**src/rtl/regfile_wb_arbiter.sv**
```systemverilog
// Writeback arbiter: shares the register-file write port between ALU (A) and load unit (M),
// keeps a busy scoreboard of pending destinations and raises the decode operand-hazard stall.
module regfile_wb_arbiter #(
    parameter int STARVE_LIMIT = 3,
    parameter int DATA_W       = 32
) (
    input  logic              clk,
    input  logic              reset,
    input  logic              alu_valid,
    input  logic [3:0]        alu_dest,
    input  logic [DATA_W-1:0] alu_data,
    output logic              alu_ready,
    input  logic              mem_valid,
    input  logic [3:0]        mem_dest,
    input  logic [DATA_W-1:0] mem_data,
    output logic              mem_ready,
    input  logic              alloc_valid,
    input  logic [3:0]        alloc_dest,
    input  logic [3:0]        rd_op1,
    input  logic [3:0]        rd_op2,
    input  logic              rd_use1,
    input  logic              rd_use2,
    output logic              hazard_stall,
    output logic              writeEnable,
    output logic [3:0]        dReg,
    output logic [DATA_W-1:0] wrData,
    output logic [15:0]       busy_vec
);

    localparam logic [3:0] AGE_MAX = 4'd15;
    localparam logic [3:0] STARVE  = 4'(STARVE_LIMIT);

    logic [3:0]        age_q, age_d;
    logic [15:0]       busy_q, busy_d;
    logic              we_q, we_d;
    logic [3:0]        dreg_q, dreg_d;
    logic [DATA_W-1:0] wrdata_q, wrdata_d;

    logic              a_win, m_win, grant, g_prot, alloc_prot;
    logic [3:0]        g_dest;
    logic [DATA_W-1:0] g_data;

    // M wins by default; A takes the port once it has lost STARVE_LIMIT cycles in a row.
    always_comb begin
        a_win = alu_valid & (~mem_valid | (age_q >= STARVE));
        m_win = mem_valid & ~a_win;
    end

    assign alu_ready = a_win & ~reset;
    assign mem_ready = m_win & ~reset;
    assign grant     = alu_ready | mem_ready;
    assign g_dest    = alu_ready ? alu_dest : mem_dest;
    assign g_data    = alu_ready ? alu_data : mem_data;

    // Registers 14 and 15 are read-only: writes are consumed but never reach the file.
    assign g_prot     = (g_dest[3:1] == 3'b111);
    assign alloc_prot = (alloc_dest[3:1] == 3'b111);

    always_comb begin
        age_d = age_q;
        if (!alu_valid || alu_ready)
            age_d = 4'd0;
        else if (age_q != AGE_MAX)
            age_d = age_q + 4'd1;
    end

    // Clear first, then set, so a same-cycle allocation (newer producer) keeps the bit busy.
    always_comb begin
        busy_d = busy_q;
        if (grant)
            busy_d[g_dest] = 1'b0;
        if (alloc_valid && !alloc_prot)
            busy_d[alloc_dest] = 1'b1;
    end

    always_comb begin
        we_d     = grant & ~g_prot;
        dreg_d   = dreg_q;
        wrdata_d = wrdata_q;
        if (grant) begin
            dreg_d   = g_dest;
            wrdata_d = g_data;
        end
    end

    always_ff @(posedge clk) begin
        if (reset) begin
            age_q    <= 4'd0;
            busy_q   <= 16'd0;
            we_q     <= 1'b0;
            dreg_q   <= 4'd0;
            wrdata_q <= '0;
        end else begin
            age_q    <= age_d;
            busy_q   <= busy_d;
            we_q     <= we_d;
            dreg_q   <= dreg_d;
            wrdata_q <= wrdata_d;
        end
    end

    // No bypass: the stall holds through the clearing grant and drops once busy_q updates.
    assign hazard_stall = (rd_use1 & busy_q[rd_op1]) | (rd_use2 & busy_q[rd_op2]);

    assign writeEnable = we_q;
    assign dReg        = dreg_q;
    assign wrData      = wrdata_q;
    assign busy_vec    = busy_q;

endmodule
```
**config.mk**
```make
export PLATFORM = asap7
export DESIGN_NAME = regfile_wb_arbiter
export DESIGN_NICKNAME = d
export VERILOG_FILES = /design/src/rtl/regfile_wb_arbiter.sv
export SDC_FILE = /design/constraint.sdc
export NUM_CORES = 1
export LEC_CHECK = 0
export BUFFER_PORTS_ARGS = -buffer_cell BUFx2_ASAP7_75t_R
export CAP_MARGIN = 25
export CORE_ASPECT_RATIO = 1.5
export CORE_UTILIZATION = 52
export CORNER = WC
export DETAILED_ROUTE_END_ITERATION = 16
export PLACE_DENSITY = 0.83
export SKIP_CTS_REPAIR_TIMING = 1
export SYNTH_ARGS = -nofsm -noshare
export SYNTH_HDL_FRONTEND = slang
export SYNTH_SLANG_ARGS = --single-unit
```
**constraint.sdc**
```tcl
# times in ps, capacitances in fF
create_clock -name clk -period 627 [get_ports clk]
set_input_delay 125.4 -clock clk [delete_from_list [all_inputs] [get_ports clk]]
set_output_delay 125.4 -clock clk [all_outputs]
set_load 2 [all_outputs]
```
==> results.json, run 1 <==
{
  "hold_viol": 0,
  "cts_buffers": 9,
  "die_width_um": 10.2,
  "fp.dieH_um": 14.3,
  "tritoncts": "done",
  "syn_area_sq_um": 52.8,
  "combPwrFrac_pct": 23.1,
  "dp_hpwl_um": 989,
  "grt_max_degree": 71,
  "gp_congestion": 0.567,
  "yosys_warnings": 1,
  "min_period_ps": 576,
  "track_usage_pct": 10.5,
  "dp.cells": 644,
  "synthToLayoutAreaGrowth_pct": 20.5,
  "clk_latency_ps": 88,
  "maxSlewViolCount": 0,
  "vias": 4263,
  "max_clock_freq_mhz": 1730,
  "rsz0062_at_grt": "no",
  "peakVddDrop_mv": 1.08,
  "slew_headroom_pct": 35.0,
  "std_cell_rows": 45,
  "timing.final.crit_share_pct": 91.9,
  "startpoint_type": "flip-flop",
  "status": "completed",
  "clk_transition_reported_paths_ps": 32,
  "drive_above_1_share_pct": 48.1,
  "cts-root-buf": "BUFx4",
  "p_leak_uw": 0.764,
  "power_frac_seq_pct": 42.9,
  "critical_path_class": "flip-flop to output port",
  "yosysTopAreaCell": "DFFHQNx1",
  "synth.avg_cell_area_sq_um": 0.114,
  "crit_path_end_kind": "output port",
  "utilization_pct": 64.2,
  "diodes": 0,
  "swShare_pct": 26.3,
  "drc": 0,
  "r2r_slack_ps": 191,
  "synthTopCellsByArea": "DFFHQNx1 (31%), OA211x2 (11%), NOR2x1 (6.1%)",
  "postRouteAntennaNets": 0,
  "synth_cell_types": 29,
  "core_area_sq_um": 99.1,
  "layout_commonest_cell": "BUFx2",
  "power_switching_uw": 57.7,
  "instances_no_fill": 660,
  "intPower_uw": 161,
  "maxCapViolCount": 0,
  "synth_cells": 463,
  "fin_worst_skew_ps": 5.37,
  "cp_max_fo": 4,
  "tightest_slew_ps": 208,
  "drt_pass1_iterations": 5,
  "synth_seq_cells": 57,
  "wl_mm": 1.24,
  "power_frac_clock_pct": 34.0,
  "finalSetupViolations": 0,
  "clock_path_buffers": 2,
  "most-common-layout-cells": "BUFx2 (150), INVx1 (72), DFFHQNx1 (57)",
  "finalNetCount": 656,
  "cp.arrival_ps": 451,
  "cp.required_ps": 502,
  "seqCellArea_sq_um": 16.6,
  "cts.sinks": 57,
  "port-buffer-count": 146,
  "drt-vias-per-instance": 6.46,
  "wire_per_inst_um": 1.87,
  "htreeDepth": 3,
  "hold_class": "flip-flop to flip-flop",
  "multi_input_area_sq_um": 28.1,
  "start_util_pct": 53.3,
  "p_per_area_nw_per_um2": 3450,
  "final.setup.tns_ps": 0,
  "grt_pass1_vias": 4331,
  "ios": 147,
  "die_area_sq_um": 147,
  "grt-ovfl-total": 0,
  "synth-seq-area-share_pct": 31.5,
  "dr.first_iter.drc_count": 100,
  "synth_top_area_share_pct": 31.5,
  "fill_cells": 544,
  "grt_pass1_wl_mm": 1.93
}
## sequential cells by signal, summed over array words and instances (netlist names)
register     flops
age_q            4
wrData          32
dReg             4
busy_vec        16
writeEnable      1
## area by class of cell
| type | count | area share [%] |
|---|---|---|
| timing repair buffer | 150 | 17.3 |
| tie | 2 | 0.137 |
| clock buffer | 16 | 3.07 |
| sequential | 57 | 26.1 |
| tap | 90 | 4.12 |
| multi-input combinational | 272 | 44.2 |
| inverter | 73 | 5.06 |
## per-stage QoR
step / area, sq um / total power [uW] / hold slack [ps] / setup slack, ps
3_3_place_gp: 61.7 / 147 / 86.7 / 68.1
6_report: 63.6 / 220 / 85.7 / 50.6
2_1_floorplan: 52.8 / 136 / 82.8 / 75.7
3_5_place_dp: 61.7 / 148 / 86.9 / 65.3
4_1_cts: 63.6 / 220 / 87.3 / 48.9
5_1_grt: 63.6 / 226 / 86.0 / 36.6
## power by group through the flow
| stage | clock [uW] | combinational, uW | sequential (uW) |
|---|---|---|---|
| after floorplan | 0 | 39.0 | 96.7 |
| after global placement | 0 | 49.9 | 97.2 |
| after detailed placement | 0 | 50.6 | 97.1 |
| after CTS | 74.9 | 50.7 | 94.3 |
| after global routing | 77.9 | 53.1 | 94.6 |
| final | 74.7 | 50.7 | 94.3 |
## metal layers
metal | track usage (%) | wire length [um]
M2 | 17.6 | 374
M3 | 21.8 | 623
M4 | 5.43 | 140
M5 | 6.18 | 99
M6 | 0 | 0
M7 | 0 | 0
## critical path, stage by stage (launching register included)
cell and delay (ps):
DFFHQNx1 111, NAND2x1 21, OA211x2 55, OA21x2 37
OA211x2 48, OR4x1 55, BUFx2 35
## final timing paths
kind                      from            to  cells after the start
hold reg to reg        dReg[0]       dReg[0]                      1
setup reg to reg      age_q[0]   busy_vec[9]                      6
hold / removal         dReg[0]       dReg[0]                      1
setup / recovery  busy_vec[15]  hazard_stall                      6
## Yosys cell counts
cell / number
OR3x1: 12
INVx3: 1
AO32x1: 6
OA21x2: 2
OA211x2: 49
AO22x1: 1
INVx1: 72
NAND2x1: 27
AO21x1: 36
NOR2x1: 37
AND3x1: 8
TIELOx1: 1
AO211x2: 1
AOI211x1: 5
AOI221x1: 14
NAND2x2: 1
OR4x1: 6
AOI21x1: 2
AND3x2: 1
AND4x1: 8
DFFHQNx1: 57
BUFx3: 13
OR5x1: 2
BUFx6f: 2
BUFx4f: 2
OR2x2: 34
BUFx2: 43
OAI21x1: 1
AND2x2: 19
## cells by family (layout without fill, tap and decap cells)
kind of cell / after synthesis / count (layout) / synth area share (%)
AOI/OAI and AO/OA: 117 / 117 / 26.9
buffers and inverters: 133 / 239 / 15.2
DFF: 57 / 57 / 31.5
other: 1 / 2 / 0.0829
and+or+nand+nor: 155 / 155 / 26.3
No activity file was read; power rests on OpenSTA's default activity.
==> run 2, diff against run 1 <==
Settings changed: CORE_UTILIZATION 52 to 53, CTS_BUF_LIST from default to BUFx8_ASAP7_75t_R, PLACE_DENSITY 0.83 to 0.84.
==> run 2 against run 1 <==
Clock power is 1% lower. Utilization increased by 1.9 points. Sequential power rose by 0.5%. Final cell count down 0.30%. Critical path depth grew 1. Worst hold slack got worse by 7.4 ps. Cell area stayed put. Wire length decreased by 0.89%. Worst setup slack better by 9.1 ps. Sequential share of layout area stayed put. Die area decreased by 1.6%.
==> results.json, run 2 (synthesized netlist as in run 1, its figures left out) <==
{
  "status": "completed",
  "timing.final.crit_share_pct": 90.5,
  "final.setup.tns_ps": 0,
  "drive_above_1_share_pct": 47.9,
  "cts.sinks": 57,
  "dr.first_iter.drc_count": 108,
  "start_util_pct": 54.9,
  "rsz0062_at_grt": "no",
  "grt_pass1_wl_mm": 1.90,
  "postRouteAntennaNets": 0,
  "fin_worst_skew_ps": 4.21,
  "utilization_pct": 66.1,
  "max_clock_freq_mhz": 1760,
  "cts_buffers": 9,
  "clk_latency_ps": 74,
  "drc": 0,
  "startpoint_type": "input port",
  "p_leak_uw": 0.765,
  "pre_cts_ws_ps": 62.2,
  "power_switching_uw": 60.6,
  "layout_commonest_cell": "BUFx2",
  "intPower_uw": 158,
  "instances_no_fill": 658,
  "ios": 147,
  "cp_max_fo": 15,
  "p_per_area_nw_per_um2": 3450,
  "slew_headroom_pct": 30.4,
  "grt_pass1_vias": 4287,
  "cp.arrival_ps": 442,
  "design_area_sq_um": 63.6,
  "fp.dieH_um": 14.2,
  "grt-ovfl-total": 0,
  "power_frac_clock_pct": 33.7,
  "cp_slowest_stage_delay_ps": 58,
  "critical_path_class": "input port to output port",
  "most-common-layout-cells": "BUFx2 (148), INVx1 (73), DFFHQNx1 (57)",
  "crit_path_end_kind": "output port",
  "combPwrFrac_pct": 23.1,
  "die_area_sq_um": 144,
  "wl_mm": 1.23,
  "largest_register_ffs": 32,
  "cpLargestDelayFamily": "compound AO/OA/AOI/OAI gates",
  "die_width_um": 10.1,
  "diodes": 0,
  "finalNetCount": 656,
  "critPathBufInv": 2,
  "m4WireLength_um": 138,
  "dp.cells": 642,
  "hold_class": "input port to flip-flop",
  "maxCapViolCount": 0,
  "vias": 4277,
  "port-buffer-count": 146,
  "std_cell_rows": 44,
  "finalSetupViolations": 0,
  "gp_congestion": 0.561,
  "track_usage_pct": 10.5,
  "hold_viol": 0,
  "synthToLayoutAreaGrowth_pct": 20.5,
  "cp.required_ps": 502,
  "tritoncts": "done",
  "placed_area_sq_um": 61.6,
  "wire_per_inst_um": 1.86,
  "cts-root-buf": "BUFx8",
  "m3_length_um": 587,
  "dp_hpwl_um": 977,
  "core_area_sq_um": 96.2,
  "drt-m2-wl_um": 380,
  "drt-vias-per-instance": 6.50,
  "swShare_pct": 27.6,
  "clk_transition_reported_paths_ps": 21,
  "clock_path_buffers": 2,
  "path_cells": "BUFx2, NAND2x1, OA211x2, OA21x2, OA211x2, OR4x1, BUFx2",
  "power_frac_seq_pct": 43.2,
  "htreeDepth": 3,
  "drt_pass1_iterations": 4,
  "fill_cells": 522,
  "grt_max_degree": 71,
  "min_period_ps": 567,
  "fin_ws_ps": 59.8,
  "slowest_stage": "BUFx2",
  "tightest_slew_ps": 223,
  "maxSlewViolCount": 0,
  "peakVddDrop_mv": 1.18
}
-- run 2: cell types whose count changed in the layout (fill, tap and decap cells not counted) --
cell,delta
BUFx10,-4
BUFx4,-9
BUFx2,-2
BUFx3,-1
INVx4,+1
INVx1,+1
INVx3,+2
BUFx8,+9
INVx2,+3
-- run 2: layout make-up --
cell class | instances | area, sq um | share of cell area [%]
inverters | 73 | 3.22 | 5.06
tie cells | 2 | 0.0875 | 0.137
repair buffers | 150 | 11.0 | 17.3
clock buffers | 9 | 1.57 | 2.47
well taps | 88 | 2.57 | 4.03
clock inverters | 7 | 0.452 | 0.710
flip-flops and latches | 57 | 16.6 | 26.1
multi-input cells | 272 | 28.1 | 44.2
-- run 2: power by group through the flow --
stage	Combinational, uW	Sequential (uW)	Clock, uW
floorplan	39.0	96.7	0
global placement	49.8	97.2	0
detailed placement	50.6	97.2	0
CTS	50.7	94.7	74.6
global route	53.1	95.0	77.5
finish	50.6	94.8	73.9
-- run 2: per-layer routing --
metal | share of wire [%] | track usage [%]
M2 | 31 | 18.1
M4 | 11 | 5.42
M6 | 0 | 0
M7 | 0 | 0
M3 | 48 | 21.5
M5 | 9.7 | 6.69
-- run 2: worst paths after layout --
path,depth (start not counted),end,slack (ps),start
setup / recovery,7,hazard_stall,60,rd_op1[1]
hold / removal,2,dReg[3],78,reset
setup reg to reg,6,busy_vec[8],161,age_q[0]
hold reg to reg,1,dReg[0],87,dReg[0]
-- run 2: stage by stage --
stage                     total power, uW  hold slack (ps)
after detailed placement              148             88.7
after global placement                147             86.6
after CTS                             220             77.5
final                                 219             78.4
after floorplan                       136             82.8
after global routing                  226             77.2
==> run 3, diff against run 2 <==
Settings changed: CORE_UTILIZATION 53 to 30, MAX_ROUTING_LAYER from default to M5, PLACE_DENSITY 0.84 to default.
==> run 3 against run 2 <==
Worst setup slack improved by 3.8 ps. Largest power group unchanged. Count of clock-buffer cells in the layout unchanged. Largest cell class unchanged. Clock skew fell by 0.47 ps. Utilization down 29 points.
==> results.json, run 3 (synthesized netlist as in run 1, its figures left out) <==
{
  "finalNetCount": 656,
  "cp.arrival_ps": 438,
  "layout_commonest_cell": "BUFx2",
  "slew_headroom_pct": 35.7,
  "drt_pass1_iterations": 4,
  "cp_max_fo": 4,
  "synthToLayoutAreaGrowth_pct": 22.4,
  "grt-ovfl-total": 0,
  "drive_above_1_share_pct": 48.2,
  "fill_cells": 872,
  "hold_viol": 0,
  "clock_path_buffers": 2,
  "startpoint_type": "flip-flop",
  "most-common-layout-cells": "BUFx2 (147), INVx1 (71), DFFHQNx1 (57)",
  "fin_ws_ps": 63.5,
  "tightest_slew_ps": 206,
  "hold_ws_ps": 87.4,
  "finalSetupViolations": 0,
  "fin_worst_skew_ps": 3.74,
  "die_area_sq_um": 234,
  "postRouteAntennaNets": 0,
  "std_cell_rows": 59,
  "peakVddDrop_mv": 1.21,
  "p_per_area_nw_per_um2": 3470,
  "port-buffer-count": 146,
  "fp.dieH_um": 18.2,
  "vias": 4178,
  "multi_input_area_sq_um": 28.1,
  "core_area_sq_um": 172,
  "timing.final.crit_share_pct": 89.9,
  "max_clock_freq_mhz": 1770,
  "grt_pass1_wl_mm": 2.01,
  "die_width_um": 12.8,
  "drt-m2-wl_um": 475,
  "maxSlewViolCount": 0,
  "track_usage_pct": 8.81,
  "clk_transition_reported_paths_ps": 21,
  "htreeDepth": 3,
  "m3_length_um": 627,
  "largest_register_ffs": 32,
  "min_period_ps": 563,
  "grt_pass1_vias": 4177,
  "utilization_pct": 37.6,
  "hold_class": "flip-flop to flip-flop",
  "dp_hpwl_mm": 1.02,
  "grt_max_degree": 71,
  "cp.required_ps": 502,
  "final.setup.tns_ps": 0,
  "m4WireLength_um": 124,
  "ios": 147,
  "pre_cts_ws_ps": 64.7,
  "drc": 0,
  "cts_buffers": 9,
  "critical_path_class": "flip-flop to output port",
  "status": "completed",
  "maxCapViolCount": 0,
  "cts-root-buf": "BUFx8",
  "dr.first_iter.drc_count": 44,
  "wire_per_inst_um": 1.90,
  "clk_latency_ps": 75,
  "gp_congestion": 0.604,
  "cts.sinks": 57,
  "crit_path_end_kind": "output port",
  "rsz0062_at_grt": "no",
  "drt-vias-per-instance": 6.07,
  "tritoncts": "done",
  "start_util_pct": 30.7,
  "diodes": 0,
  "p_leak_uw": 0.768,
  "routed.top_layer": "M5",
  "wl_mm": 1.31,
  "seqCellArea_sq_um": 16.6
}
run 3: path summary, 6_finish.rpt:
path / start / end / slack (ps) / cells after the start
worst min-delay path: dReg[0] / dReg[0] / 87 / 1
worst min register to register: dReg[0] / dReg[0] / 87 / 1
worst max register to register: age_q[0] / busy_vec[14] / 193 / 6
worst max-delay path: busy_vec[14] / hazard_stall / 64 / 6
run 3: layout make-up:
cell class | instances | share of cell area (%)
tie | 2 | 0.135
timing repair buffer | 150 | 17.0
inverter | 73 | 5.01
clock inverter | 7 | 0.857
multi-input combinational | 272 | 43.5
sequential | 57 | 25.7
tap | 118 | 5.32
clock buffer | 9 | 2.44
run 3: power by group:
part / leakage [uW] / total (uW) / internal (uW) / switching [uW]
logic: 0.573 / 50.6 / 26.3 / 23.8
clock network: 0.0382 / 78.7 / 41.8 / 36.9
registers: 0.157 / 94.6 / 90.8 / 3.64
total: 0.768 / 224 / 159 / 64.3
run 3: layer usage:
metal,vias up,GRT usage [%]
M7,-,-
M6,0,-
M5,0,3.55
M4,79,3.25
M3,245,13.4
M2,2126,13.1
M1,1728,-
run 3: critical path, stage by stage (launching register included):
cell,delay (ps)
DFFHQNx1,109
NAND2x1,22
OA211x2,56
OA21x2,37
OA211x2,48
OR4x1,55
BUFx2,35
run 3: stage by stage:
step | instances | total power [uW] | area [sq um]
floorplan | 464 | 136 | 52.8
finish | 688 | 224 | 64.6
global route | 688 | 231 | 64.6
CTS | 688 | 226 | 64.6
detailed placement | 672 | 148 | 62.5
global placement | 672 | 148 | 62.5
